`config.mk`:
```
export PLATFORM = ihp-sg13g2
export DESIGN_NAME = vga_frame_reader_flat
export DESIGN_NICKNAME = d
export VERILOG_FILES = /design/src/rtl/vga_frame_reader_if.sv /design/src/rtl/vga_frame_reader.sv /design/src/flat_wrapper.sv
export SDC_FILE = /design/constraint.sdc
export NUM_CORES = 1
export LEC_CHECK = 0
export ABC_AREA = 1
export CORE_MARGIN = 17
export CORE_UTILIZATION = 30
export DETAILED_ROUTE_END_ITERATION = 6
export DONT_BUFFER_PORTS = 1
export SLEW_MARGIN = 15
export SYNTH_ARGS = -nofsm -noshare
export SYNTH_HDL_FRONTEND = slang
export SYNTH_SLANG_ARGS = --single-unit
```
`constraint.sdc`:
```
create_clock -name clk -period 2.2 [get_ports clk]
set_input_delay 0.11 -clock clk [delete_from_list [all_inputs] [get_ports clk]]
set_output_delay 0.11 -clock clk [all_outputs]
set_load 0.005 [all_outputs]
```
`src/rtl/vga_frame_reader_if.sv`:
```
// vga_frame_reader_if: frame-buffer read port plus VGA pin bundle of the frame reader.
interface vga_frame_reader_if #(
    parameter int c_nb_img_pxls = 13,
    parameter int c_nb_buf      = 12
);
    logic [c_nb_img_pxls-1:0] frame_addr;
    logic [c_nb_buf-1:0]      frame_pxl;
    logic                     vga_hsync;
    logic                     vga_vsync;
    logic [3:0]               vga_red;
    logic [3:0]               vga_green;
    logic [3:0]               vga_blue;
    logic                     visible;
    logic                     end_frame;
    modport master (
        output frame_addr, vga_hsync, vga_vsync, vga_red, vga_green, vga_blue, visible, end_frame,
        input  frame_pxl
    );
    modport slave (
        input  frame_addr, vga_hsync, vga_vsync, vga_red, vga_green, vga_blue, visible, end_frame,
        output frame_pxl
    );
endinterface

```
`src/rtl/vga_frame_reader.sv`:
```
// vga_frame_reader: 640x480@60 VGA timing that reads an 8x-upscaled image from a sync buffer.
// Define VGA_BORDER_EN to paint a white one-pixel border around the active area.
module vga_frame_reader #(
    parameter int c_img_cols    = 80,
    parameter int c_img_rows    = 60,
    parameter int c_nb_img_pxls = 13,
    parameter int c_nb_buf      = 12
) (
    input  logic                clk,
    input  logic                rst,
    vga_frame_reader_if.master  bus
);
    localparam logic [9:0] h_act = 10'(c_img_cols * 8);
    localparam logic [9:0] v_act = 10'(c_img_rows * 8);
    logic [9:0]               hcnt, vcnt;
    logic [c_nb_img_pxls-1:0] line_base;
    logic                     h_last, f_last, active, hs_raw, vs_raw;
    logic                     act1, hs1, vs1;
    logic [11:0]              pix;
    assign h_last = hcnt == 10'd799;
    assign f_last = h_last && vcnt == 10'd524;
    assign active = hcnt < h_act && vcnt < v_act;
    assign hs_raw = !(hcnt >= 10'd656 && hcnt <= 10'd751);
    assign vs_raw = !(vcnt >= 10'd490 && vcnt <= 10'd491);
    // line_base tracks (vcnt>>3)*cols incrementally, so no multiplier is needed
    assign bus.frame_addr = active ? line_base + c_nb_img_pxls'(hcnt[9:3]) : '0;
    always_ff @(posedge clk) begin
        if (rst) begin
            hcnt      <= '0;
            vcnt      <= '0;
            line_base <= '0;
        end else begin
            hcnt <= h_last ? '0 : hcnt + 10'd1;
            if (h_last) begin
                vcnt      <= vcnt == 10'd524 ? '0 : vcnt + 10'd1;
                line_base <= f_last ? '0 :
                             (vcnt < v_act && vcnt[2:0] == 3'd7) ? line_base + c_nb_img_pxls'(c_img_cols) :
                             line_base;
            end
        end
    end
`ifdef VGA_BORDER_EN
    logic border, brd1;
    assign border = active && (hcnt == 10'd0 || hcnt == h_act - 10'd1 || vcnt == 10'd0 || vcnt == v_act - 10'd1);
    always_ff @(posedge clk) brd1 <= rst ? 1'b0 : border;
    assign pix = !act1 ? 12'h000 : brd1 ? 12'hfff : bus.frame_pxl[11:0];
`else
    assign pix = act1 ? bus.frame_pxl[11:0] : 12'h000;
`endif
    // stage 1 lines up with frame_pxl, stage 2 drives the pins
    always_ff @(posedge clk) begin
        if (rst) begin
            act1          <= 1'b0;
            hs1           <= 1'b1;
            vs1           <= 1'b1;
            bus.vga_hsync <= 1'b1;
            bus.vga_vsync <= 1'b1;
            bus.vga_red   <= '0;
            bus.vga_green <= '0;
            bus.vga_blue  <= '0;
            bus.visible   <= 1'b0;
            bus.end_frame <= 1'b0;
        end else begin
            act1          <= active;
            hs1           <= hs_raw;
            vs1           <= vs_raw;
            bus.vga_hsync <= hs1;
            bus.vga_vsync <= vs1;
            bus.vga_red   <= pix[11:8];
            bus.vga_green <= pix[7:4];
            bus.vga_blue  <= pix[3:0];
            bus.visible   <= act1;
            bus.end_frame <= f_last;
        end
    end
endmodule
```
`src/flat_wrapper.sv`:
```
// flat-port wrapper written by rule: the top's interface ports become plain ports
module vga_frame_reader_flat 
#(
    parameter int c_img_cols    = 80,
    parameter int c_img_rows    = 60,
    parameter int c_nb_img_pxls = 13,
    parameter int c_nb_buf      = 12
)
  (clk, rst, bus_frame_addr, bus_vga_hsync, bus_vga_vsync, bus_vga_red, bus_vga_green, bus_vga_blue, bus_visible, bus_end_frame, bus_frame_pxl);
  vga_frame_reader_if #(.c_nb_img_pxls(c_nb_img_pxls), .c_nb_buf(c_nb_buf)) bus_i ();
  input  logic clk;
  input  logic rst;
  output wire logic [$bits(bus_i.frame_addr)-1:0] bus_frame_addr;
  output wire logic [$bits(bus_i.vga_hsync)-1:0] bus_vga_hsync;
  output wire logic [$bits(bus_i.vga_vsync)-1:0] bus_vga_vsync;
  output wire logic [$bits(bus_i.vga_red)-1:0] bus_vga_red;
  output wire logic [$bits(bus_i.vga_green)-1:0] bus_vga_green;
  output wire logic [$bits(bus_i.vga_blue)-1:0] bus_vga_blue;
  output wire logic [$bits(bus_i.visible)-1:0] bus_visible;
  output wire logic [$bits(bus_i.end_frame)-1:0] bus_end_frame;
  input wire logic [$bits(bus_i.frame_pxl)-1:0] bus_frame_pxl;
  assign bus_frame_addr = bus_i.frame_addr;
  assign bus_vga_hsync = bus_i.vga_hsync;
  assign bus_vga_vsync = bus_i.vga_vsync;
  assign bus_vga_red = bus_i.vga_red;
  assign bus_vga_green = bus_i.vga_green;
  assign bus_vga_blue = bus_i.vga_blue;
  assign bus_visible = bus_i.visible;
  assign bus_end_frame = bus_i.end_frame;
  assign bus_i.frame_pxl = bus_frame_pxl;
  vga_frame_reader #(.c_img_cols(c_img_cols), .c_img_rows(c_img_rows), .c_nb_img_pxls(c_nb_img_pxls), .c_nb_buf(c_nb_buf)) u_core (.clk(clk), .rst(rst), .bus(bus_i));
endmodule
```
==> results.md, run 1 <==
- The filler-free cell count of the finished design is 368.
- The max-fanout violation count is 0.
- The fraction of layout cells with a size suffix above 1 is 5.163%.
- Global routing consumed, on the Metal3 layer, 7.957% of the routing resources.
- The share of the Yosys chip area taken by registers is 53.69%.
- The floorplan step defined a die boundary enclosing 23970 µm².
- The busiest layer in global routing is Metal2.
- The worst slew margin relative to its limit is 89.80%.
- The worst setup path is of the register to primary output kind.
- The count of instances resized after the clock tree is built is 0.
- The wire-length estimate of the detail-placed layout is 5.928 mm.
- The mean instance size in the synthesized netlist is 14.70 µm².
- The final-layout setup total negative slack is 0 ns.
- The vertical extent of the die is 154.8 µm.
- After detailed routing, the number of vias per cell comes to 5.258.
- The net count reported at finish is 384.
- The hold slack is 0.02002 ns.
- The kind of start point of the critical path is a register.
- Across the VDD grid, the largest voltage drop is 5.577 mV.
- The dominant synthesized flop cell is sg13g2_dfrbpq_1.
- The cts-stage hold buffer count is 13.
- The post-detailed-route count of antenna-violating nets is 0.
- The maximum clock insertion buffer count is 2.
- The number of DRC violations after detailed-routing iteration 0 is 71.
- The routed wire length per instance is 21.11 µm.
- The startpoint identified for the worst register-to-register timing path is u_core.hcnt[9]$_SDFF_PP0_.
- The clock period could shrink to 1.525 ns.
- The area share of the largest cell type after synthesis is 53.69%.
- The detailed router placed 1935 vias in this run.
- The number of remaining DRC errors is 0.
- TritonCTS built the clock tree.
- The number of filler cells placed in the layout is 938.
- The reported net switching power is 211.5 µW.
- Clock tree synthesis selected as its root buffer the cell sg13g2_buf_4.
- The internal cell power is 1353 µW.
- For this design the static power due to leakage is 0.5790 µW.
- In this run, placement finished with an instance count of 344.
- Ranked by total cell area, the synthesized netlist is headed by sg13g2_dfrbpq_1 54%, sg13g2_nand2_1 9.3%, sg13g2_nor2_1 8.5%.
- After clock tree synthesis, the clock-pin slew on the worst setup and hold paths is 0.05 ns.
- Once routing completed, OpenROAD measured the worst setup slack at 0.6752 ns.
- In this run the horizontal extent of the chip is 154.8 µm.
- The fraction of power consumed by sequential logic is 75.7%.
- The netlist uses 23 different library cells.
- Along the worst path, the maximum fanout reaches 6.
- The number of hold violations in the final report is 0.
- In the layout the commonest cells are 56 x sg13g2_nand2_1, 51 x sg13g2_nor2_1, 48 x sg13g2_dfrbpq_1, 48 x sg13g2_tiehi, 33 x sg13g2_inv_1.
- The number of maximum-capacitance violations is 0.
- The final cycle utilization of the critical path is 69.31%.
- The first global-routing pass estimated 12.09 mm of wire.
- In this run, CTS created clock tree buffers numbering 9.
- The startpoint identified for the worst hold timing path is rst.
- At the pin with the least slew margin, the transition time is 0.2559 ns.
- For this run, the number of Yosys warnings is 1.
- The dominant cell type by area after synthesis is sg13g2_dfrbpq_1.
- Summed over all layers, the global routing overflow is 0.
- The required time of the critical path is 2.09 ns.
- The synthesized area is 4380 µm².
- Global routing consumed, on the Metal4 layer, 0.05698% of the routing resources.
- Timing analysis after detailed placement gives a worst setup slack of 0.8276 ns.
- The antenna cell count is 0.
- The data arrival time of the worst path is 1.41 ns.
- The standard-cell row count is 31.
- Port buffering added 0 buffers.
- The highest attainable clock frequency is 655.8 MHz.
- Global routing used 10.35% of the available Metal2 tracks.
- The core region is 14120 µm².
- The combined global-route utilization of all metal layers is 4.531%.
- The flow ran to the end, and the final reports show no timing, DRC or antenna violations.
- The clock arrives with 0.008282 ns of skew.
- The count of mapped cells out of synthesis is 298.
- Setup repair after global routing left no endpoint under its margin.
- Buffers added to address setup during post-CTS repair amount to 0.
- Clock tree synthesis found a total of 48 sinks.
- The power share of the combinational group is 2.9%.
- The final max-slew violation count is 0.
- The final setup violation count is 0.
- The pin count of the biggest net entering global routing is 11.
- For this block, the routed nets add up to 7.768 mm of wire.
- The clock network burns 21.3% of the power.
- For this design the ratio of total power to cell area is 309.1 nW/µm².
- The area growth from synthesis to layout is 15.62%.
- The initial antenna violation count is 0.
- The number of H-tree branching levels is 3.
- The critical path starts at u_core.vcnt[6]$_SDFFE_PP0P_.
- The length of the first detailed-routing pass in iterations is 4.
- The most common cell after layout, fill and taps aside is sg13g2_nand2_1.
- The proportion of total power due to net switching is 13.51%.
- The number of global-route vias before repair came to 1971.
- The initial core utilization is 31.02%.
- The well tap count is 0.
- The worst setup path is captured at a primary output.
- The overall power after layout is 1565 µW.
- For the worst-skew pair, the clock arrives at the later sink with an insertion delay of 0.23 ns.
- After synthesis the netlist holds a flip-flop and latch count of 48.
- The path class of the lowest-slack min-delay path is primary input to register.
- The congestion estimate from routability-driven global placement came to 0.4752.
- Pin placement for this block handled 43 I/O pins.
==> cell families (layout without fill, tap and decap cells) <==
family | count (synthesis) | in the layout | synth area share [%]
AOI/OAI and AO/OA | 22 | 22 | 4.681
xor gates and xnor gates | 5 | 5 | 1.657
buffers and inverters | 39 | 62 | 5.468
DFF | 48 | 48 | 53.69
other | 1 | 48 | 0.1657
and+or+nand+nor | 183 | 183 | 34.34
==> metal layers <==
metal | wire [µm] | share of wire [%]
Metal3 | 3860 | 50
Metal2 | 3722 | 48
Metal5 | 0 | 0
Metal4 | 184 | 2.4
==> final cells by class <==
cell class | instances | area, µm² | share of cell area [%]
Tie cell | 48 | 348.4 | 6.879
Clock buffer | 9 | 130.6 | 2.580
Multi-Input combinational cell | 210 | 1782 | 35.18
Sequential cell | 48 | 2351 | 46.43
Timing Repair Buffer | 18 | 257.6 | 5.088
Inverter | 35 | 194.1 | 3.834
==> power by group through the flow <==
stage | Clock (µW) | Combinational [µW] | Sequential, µW
after floorplan | 0 | 23.9 | 1200
after global placement | 0 | 26.1 | 1200
after detailed placement | 0 | 26.6 | 1200
after CTS | 354 | 42.8 | 1180
after global routing | 380 | 52.0 | 1180
final | 334 | 45.7 | 1190
==> metrics by stage <==
step                      area [µm²]  utilization [%]
after floorplan                 4721                -
after global placement          4697            33.27
after detailed placement        4697            33.27
after CTS                       5040            35.70
after global routing            5064            35.87
final                           5064            35.87
==> final timing paths <==
kind                                             to  slack, ns  depth (start not counted)
setup / recovery                 bus_frame_addr[10]       0.68                          8
hold / removal    u_core.line_base[12]$_SDFFE_PP0P_       0.02                          3
hold reg to reg     u_core.bus.vga_hsync$_SDFF_PP1_       0.27                          1
setup reg to reg        u_core.vcnt[5]$_SDFFE_PP0P_       0.81                          8
==> sequential cells by signal, summed over array words and instances, names as in the netlist <==
signal,flops
u_core.line_base,9
u_core.vs1,1
u_core.hs1,1
u_core.bus.end_frame,1
u_core.bus.vga_red,4
u_core.bus.visible,1
u_core.bus.vga_vsync,1
u_core.bus.vga_green,4
u_core.act1,1
u_core.bus.vga_hsync,1
u_core.vcnt,10
u_core.hcnt,10
u_core.bus.vga_blue,4
==> worst max-delay path, cell delays in order (launching register included) <==
cell             delay [ns]
sg13g2_dfrbpq_1        0.21
sg13g2_nand2_1         0.06
sg13g2_nor2_1          0.07
sg13g2_nor2b_1         0.10
sg13g2_nand3_1         0.21
sg13g2_buf_1           0.17
sg13g2_inv_1           0.15
sg13g2_nand2_1         0.08
sg13g2_a21oi_1         0.13
==> cells in the mapped netlist (2+ instances only) <==
cell / instances
sg13g2_inv_1: 33
sg13g2_buf_1: 3
sg13g2_nand2_2: 3
sg13g2_o21ai_1: 7
sg13g2_nand4_1: 6
sg13g2_inv_2: 2
sg13g2_nor2_1: 51
sg13g2_nor2b_1: 17
sg13g2_and3_1: 2
sg13g2_nor4_1: 2
sg13g2_nor3_1: 22
sg13g2_nor2_2: 2
sg13g2_xnor2_1: 4
sg13g2_nor2b_2: 2
sg13g2_nand2_1: 56
sg13g2_a21oi_1: 14
sg13g2_nand2b_1: 7
sg13g2_dfrbpq_1: 48
sg13g2_nand3_1: 13
Note: power is estimated with default switching activity, not from simulation.
==> run 2: changes to the inputs <==
==> constraint.sdc (replaced) <==
create_clock -name clk -period 1.4 [get_ports clk]
set_input_delay 0.07 -clock clk [delete_from_list [all_inputs] [get_ports clk]]
set_output_delay 0.07 -clock clk [all_outputs]
set_load 0.005 [all_outputs]
==> results.md, run 2 (synthesized netlist as in run 1, its figures left out) <==
- Row generation in the floorplan step produced 31 rows.
- The overall power after layout is 2461 µW.
- The number of H-tree branching levels is 3.
- The placeable core region is 14120 µm².
- The flop-to-flop setup slack is 0.16 ns.
- The vertical extent of the die is 154.8 µm.
- Of the cells placed in the final design, the portion with a size suffix greater than 1 is 6.133%.
- The post-layout minimum cycle time is 1.239 ns.
- The combined global-route utilization of all metal layers is 4.402%.
- The repair_antennas step left the layout with diodes totalling 0.
- The pin slew with the least headroom to its limit is 0.2240 ns.
- The highest attainable clock frequency is 807.2 MHz.
- The required time of the critical path is 1.52 ns.
- The overall routed net length is 7.610 mm.
- In this run the critical register-to-register path is launched from u_core.hcnt[0]$_SDFF_PP0_.
- Counting every sink on the clock net gives 48.
- The routed wire length on Metal4 is 107 µm.
- The max-fanout violation count is 0.
- The wire length on Metal2 is 3.749 mm.
- In this run the worst path has a maximum fanout of 8.
- Once the floorplan was initialized, standard cells occupied 31.02% of the core.
- The critical path ends at u_core.line_base[5]$_SDFFE_PP0P_.
- The run finished with clean final reports.
- The longest individual stage delay on the worst path is 0.20 ns.
- The largest clock skew in the final design is 0.005977 ns.
- Max-cap violations in this run came to 0.
- Walking the worst path, the cells encountered are nand2_2 > nor2b_2 > nand3_1 > nor2b_2 > buf_1 > nand2b_1 > o21ai_1 > nor2_1.
- The initial antenna violation count is 0.
- The net count reported at finish is 391.
- During I/O placement, the number of pins put on the boundary was 43.
- During tapcell insertion the tool placed 0 well taps.
- The cell count of the worst reg-to-reg path is 8.
- The worst setup path startpoint is u_core.hcnt[0]$_SDFF_PP0_.
- The maximum vdd drop is 8.353 mV.
- The routed length on Metal3 is 3.753 mm.
- The worst slew margin relative to its limit is 91.07%.
- The number of CTS-inserted buffers is 9.
- The most repeated library cell on the critical path is sg13g2_nor2b_2.
- The most common cell after layout, fill and taps aside is sg13g2_nand2_1.
- For this run, design rule violations remaining after detail routing come to 0.
- The pin count of the biggest net entering global routing is 14.
- The critical path in this run is classified as register to register.
- The number of gates on the worst path with buffers counted is 8.
- The number of hold violations in the final report is 0.
- The data arrival time of the worst path is 1.36 ns.
- Leaving out fill and tap cells, the most frequent cells in the layout are 54 x sg13g2_nand2_1, 51 x sg13g2_nor2_1, 48 x sg13g2_dfrbpq_1, 48 x sg13g2_tiehi, 33 x sg13g2_inv_1.
- TritonCTS built the clock tree.
- The first routing iteration left 62 violations.
- STA classifies the critical path startpoint as a register.
- Compared with the post-synthesis result, the final layout area differs by 16.94%.
- The congestion estimate from routability-driven global placement came to 0.4691.
- The power density normalized to cell area is 480.4 nW/µm².
- The filler-free cell count of the finished design is 375.
- Dividing the final minimum period by the clock period gives 88.49%.
- Counting along the longest clock path gives a buffer depth of 2.
- The final setup violation count is 0.
- Global routing finished with a remaining overflow of 0.
- Setup repair after global routing could not meet its margin everywhere.
- Once detailed placement completed, the half-perimeter wirelength came to 5.615 mm.
- The detail route stage leaves a number of antenna-violating nets equal to 0.
- After clock tree synthesis, the clock-pin slew on the worst setup and hold paths is 0.05 ns.
- The number of global-route vias before repair is 1928.
- The nature of the critical path endpoint is a register.
- Dividing the detail-routed wire length by the instance count gives 20.29 µm.
- In this run the critical register-to-register path is captured at u_core.line_base[5]$_SDFFE_PP0P_.
- At the end of the flow the core is filled with cells to 36.28%.
- The largest registers in the layout are u_core.hcnt: 10 flops, u_core.vcnt: 10 flops, u_core.line_base: 9 flops.
- The clock insertion delay at the later pin of the skew report is 0.23 ns.
- Counting tap cells, the placed design contains a total of 346 instances.
- The length of the first detailed-routing pass in iterations is 4.
- The number of buffers and inverters on the critical path is 1.
- The first global-routing pass estimated 11.79 mm of wire.
- The leakage dissipation is 0.5778 µW.
- The count of buffers added on input and output ports is 0.
- The cell sitting at the root of the clock tree is a sg13g2_buf_4.
- The cell family contributing the most delay on the critical path is simple AND/OR/NAND/NOR gates.
- The per-cell via count in the routed design is 5.224.
- The slowest stage of the critical path belongs to the cell sg13g2_dfrbpq_1.
- The worst hold path belongs to the class primary input to register.
- The final max-slew violation count is 0.
- The die area is 23970 µm².
- The die width is 154.8 µm.
- The count of vias placed by the detailed router is 1959.
[run 2: worst reg2reg max path: stages, from the launching register on]
cell             delay [ns]
sg13g2_dfrbpq_1        0.20
sg13g2_nand2_2         0.07
sg13g2_nor2b_2         0.08
sg13g2_nand3_1         0.15
sg13g2_nor2b_2         0.18
sg13g2_buf_1           0.15
sg13g2_nand2b_1        0.13
sg13g2_o21ai_1         0.12
sg13g2_nor2_1          0.05
[run 2: area by class of cell]
type,count,area (µm²)
fillers,922,8996
flip-flops and latches,48,2351
multi-input cells,210,1796
tie cells,48,348.4
repair buffers,25,301.2
inverters,35,194.1
clock buffers,9,130.6
[run 2: worst min path at each step]
stage	from	endpoint	slack, ns	cells after the start
6_report	rst	u_core.vcnt[0]$_SDFFE_PP0P_	0.02	3
5_1_grt	rst	u_core.vcnt[3]$_SDFFE_PP0P_	0.02	3
4_1_cts	rst	u_core.vcnt[0]$_SDFFE_PP0P_	0.008	3
3_5_place_dp	rst	u_core.vcnt[8]$_SDFFE_PP0P_	0.14	1
3_3_place_gp	rst	u_core.vcnt[8]$_SDFFE_PP0P_	0.13	1
2_1_floorplan	bus_frame_pxl[0]	u_core.bus.vga_blue[0]$_SDFF_PP0_	0.16	1
[run 2: through the flow]
stage | setup TNS, ns | instance area (µm²) | hold WS (ns) | worst slack, ns
2_1_floorplan | 0 | 4721 | 0.1601 | 0.3688
3_3_place_gp | 0 | 4712 | 0.1337 | 0.2240
3_5_place_dp | 0 | 4712 | 0.1363 | 0.1844
4_1_cts | 0 | 5055 | 0.007954 | 0.04163
5_1_grt | -0.002908 | 5122 | 0.01911 | -0.002908
6_report | 0 | 5122 | 0.02414 | 0.1612
[run 2: layer usage]
metal   part of all wire, %  vias up  GRT usage [%]
Metal1                    -     1092              -
Metal3                   49       27          7.781
Metal4                  1.4        0              0
Metal5                    0        -              0
Metal2                   49      840          10.05
[run 2: power breakdown]
| part | switching [µW] | internal [µW] |
|---|---|---|
| combinational | 37.2 | 33.9 |
| sequential | 6.93 | 1860 |
| clock | 290 | 236 |
[run 2: what timing repair did]
item | 4_1_cts | 5_1_grt
hold endpoints to repair | 25 | 0
hold buffers | 13 | 0
endpoints found under the setup margin | 0 | 6
setup buffers | 0 | 5
resized for setup | 0 | 4
==> run 3: changes to the inputs <==
--- a/config.mk
+++ b/config.mk
@@ -5,7 +5,6 @@
 export SDC_FILE = /design/constraint.sdc
 export NUM_CORES = 1
 export LEC_CHECK = 0
-export ABC_AREA = 1
 export CORE_MARGIN = 17
 export CORE_UTILIZATION = 30
 export DETAILED_ROUTE_END_ITERATION = 6
==> results.md, run 3 <==
- The count of mapped cells out of synthesis is 281.
- The pin count of the biggest net entering global routing is 16.
- The region available for standard cell placement spans 15210 µm².
- The floorplan step set the die width to 160.5 µm.
- The number of global-route vias before repair is 2037.
- The number of hold violations in the final report is 0.
- For the finished layout, the period the worst path requires is 1.287 ns.
- The first TritonRoute pass finished after 5 iterations.
- Once placement finished, the instance area stood at 5098 µm².
- The end of the critical path is u_core.vcnt[7]$_SDFFE_PP0P_.
- After the first detailed-routing iteration, the DRC count stood at 94.
- Setup repair after global routing left no endpoint under its margin.
- The routed wire length per instance is 24.14 µm.
- Detailed placement ended at an HPWL of 6.081 mm.
- The post-route netlist has 6.964% of its cells at a drive strength greater than 1.
- The pin slew with the least headroom to its limit is 0.2864 ns.
- The tree is rooted in a sg13g2_buf_4.
- The worst pin sits at a relative slew slack of 88.58%.
- In the global route stage, overall resource usage came out at 4.620%.
- The reg-to-reg endpoint is u_core.vcnt[7]$_SDFFE_PP0P_.
- After detailed placement, the design holds a cell count of 332.
- The hold-critical path depth is 2.
- The initial antenna violation count is 0.
- The number of antenna diodes in the final layout is 0.
- After synthesis, the netlist uses 32 different library cells.
- The largest total area in the synthesized netlist belongs to sg13g2_dfrbpq_1.
- Among all flip-flop cells after synthesis, the most frequent one is sg13g2_dfrbpq_1.
- Between clock sinks in the finished design, the worst skew comes to 0.007101 ns.
- The peak fanout along the critical path is 6.
- For this run, the number of Yosys warnings is 1.
- The number of top-level pins is 43.
- The mean instance size in the synthesized netlist is 17.07 µm².
- The net count reported at finish is 375.
- The flow ran to the end, and the final reports show no timing, DRC or antenna violations.
- Setup violations remaining at the end of the flow were counted as 0.
- The worst hold path belongs to the class primary input to register.
- The synthesized area is 4797 µm².
- The power density normalized to cell area is 447.6 nW/µm².
- At the worst endpoint, the required time is 1.51 ns.
- The initial utilization of the core area, before any placement, comes to 31.54%.
- At the end of routability-driven placement, the weighted congestion stood at 0.4791.
- The first global-routing pass estimated 13.64 mm of wire.
- From bottom edge to top edge, the die measures 160.5 µm.
- Setup slack on the worst reg-to-reg path comes out at 0.11 ns.
- The per-cell via count in the routed design is 5.652.
- In the layout the commonest cells are 48 x sg13g2_tiehi, 45 x sg13g2_dfrbpq_1, 32 x sg13g2_nor2_1.
- The area growth from synthesis to layout is 15.28%.
- The number of synthesized register bits is 48.
- STA classifies the critical path startpoint as a register.
- Before CTS, the worst setup slack after placement is 0.1201 ns.
- The count of vias placed by the detailed router is 2029.
- The max-fanout violation count was 0.
- After layout, the worst path uses 91.96% of the clock period.
- The post-detailed-route count of antenna-violating nets is 0.
- The worst setup path category is register to register.
- The commonest cells after synthesis are 48 x sg13g2_dfrbpq_1, 32 x sg13g2_nor2_1, 24 x sg13g2_and2_1, 14 x sg13g2_o21ai_1.
- Yosys attributes the largest share of cell area to sg13g2_dfrbpq_1 49%, sg13g2_nor2_1 4.8%, sg13g2_and2_1 4.5%.
- The library cell used most frequently in the layout, excluding fill and tap cells, is sg13g2_tiehi.
- The worst setup path startpoint is u_core.hcnt[0]$_SDFF_PP0_.
- sg13g2_dfrbpq_1 is the most common cell in the netlist.
- The tool flagged a number of max-cap violations equal to 0.
- For the worst setup path, the data arrival time is 1.40 ns.
- The leakage dissipation is 0.6238 µW.
- In this run the number of H-tree levels came out at 3.
- Post-CTS timing repair inserted 0 buffers for setup.
- VDD sags by at most 8.295 mV.
- The clock insertion delay at the later pin of the skew report is 0.23 ns.
- Once routing completed, OpenROAD measured the worst setup slack at 0.1125 ns.
- Port buffering added 0 buffers.
- Summed over all failing endpoints, the final setup total negative slack is 0 ns.
- The worst hold path begins at rst.
- The finished cells cover 5530 µm².
- The number of CTS-inserted buffers is 9.
- In the routed design, unresolved DRC markers number 0.
- After clock tree synthesis, the clock-pin slew on the worst setup and hold paths is 0.04 ns.
- For this floorplan the total number of well-tap instances is 0.
- The area share of the largest cell type after synthesis is 49.02%.
- The remaining global-route overflow is 0.
- The overall routed net length is 8.666 mm.
- The standard-cell row count is 32.
- STA classifies the critical path endpoint as a register.
- In the final layout, the registers with the most flip-flops are u_core.hcnt: 10 flops, u_core.vcnt: 10 flops, u_core.line_base: 9 flops.
- Counting every sink on the clock net gives 48.
- The final max-slew violation count came to 0.
- TritonCTS built the clock tree.
- Static timing analysis puts the maximum clock frequency at 776.7 MHz.
- The floorplan step defined a die boundary enclosing 25750 µm².
- The maximum clock insertion buffer count is 2.
- The cell count of the worst reg-to-reg path is 5.
- Excluding fillers, the count of instances in the completed layout stands at 359.
- The part of the Yosys area used for sequential elements is 49.02%.
- The reg-to-reg startpoint is u_core.hcnt[0]$_SDFF_PP0_.
## run 3: cell types whose count changed after synthesis, moves of 6 or more
cell            change
sg13g2_nor3_1      -17
sg13g2_mux2_1      +12
sg13g2_nand2_1     -43
sg13g2_or3_1        +6
sg13g2_nor2b_1      -9
sg13g2_o21ai_1      +7
sg13g2_nor2_1      -19
sg13g2_and2_1      +24
sg13g2_xor2_1       +6
sg13g2_or4_1        +7
sg13g2_buf_1       +10
sg13g2_inv_1       -26
## run 3: per-layer routing
metal	global-route usage, %	vias up	wire length (µm)
Metal5	0	-	68
Metal4	0	2	80
Metal3	7.859	25	4067
Metal2	10.95	888	4449
Metal1	-	1114	-
## run 3: worst min-delay path by stage
stage,to,slack (ns)
detailed placement,u_core.bus.end_frame$_SDFF_PP0_,0.15
finish,u_core.vcnt[5]$_SDFFE_PP0P_,0.006
global placement,u_core.vcnt[1]$_SDFFE_PP0P_,0.15
global route,u_core.vcnt[5]$_SDFFE_PP0P_,-0.00004
floorplan,u_core.bus.vga_blue[0]$_SDFF_PP0_,0.16
CTS,u_core.vcnt[7]$_SDFFE_PP0P_,0.0007
## run 3: cell families (layout without fill, tap and decap cells)
| family | after synthesis | in the layout | share of synthesized area (%) |
|---|---|---|---|
| AO/OA/AOI/OAI | 34 | 34 | 7.186 |
| other | 1 | 48 | 0.1513 |
| XOR/XNOR | 14 | 14 | 4.236 |
| multiplexers | 12 | 12 | 4.539 |
| AND/OR/NAND/NOR | 143 | 143 | 29.24 |
| flip-flops | 48 | 48 | 49.02 |
| buffers and inverters | 29 | 60 | 5.635 |
## run 3: through the flow
| stage | hold WS (ns) | util (%) | total power (µW) |
|---|---|---|---|
| after floorplan | 0.1565 | - | 1929 |
| after global placement | 0.1503 | 33.52 | 1928 |
| after detailed placement | 0.1534 | 33.52 | 1930 |
| after CTS | 0.0006624 | 36.15 | 2492 |
| after global routing | -0.00003798 | 36.36 | 2563 |
| final | 0.005845 | 36.36 | 2476 |
## run 3: cell type report
class	instances	area, µm²
fill	979	9682
sequential	48	2357
clock buffer	9	130.6
timing repair buffer	44	488.1
tie	48	348.4
inverter	7	38.10
multi-input combinational	203	2168
## run 3: timing repair
| action | CTS | global route |
|---|---|---|
| pin swaps | 0 | 0 |
| resized for setup | 0 | 5 |
| endpoints found under the setup margin | 4 | 18 |
| gates cloned | 0 | 0 |
| endpoints found under the hold margin | 23 | 1 |
| hold buffers | 17 | 1 |
## run 3: report_power, final
| part | switching (µW) | internal [µW] |
|---|---|---|
| Sequential | 10.0 | 1860 |
| Combinational | 38.8 | 40.2 |
| Clock | 293 | 237 |
## run 3: worst max-delay path: stages, from the launching register on
cell and delay [ns]:
sg13g2_dfrbpq_1 0.24, sg13g2_nand4_1 0.17, sg13g2_or4_1 0.24, sg13g2_buf_1 0.14, sg13g2_nor4_1 0.19, sg13g2_mux2_1 0.20
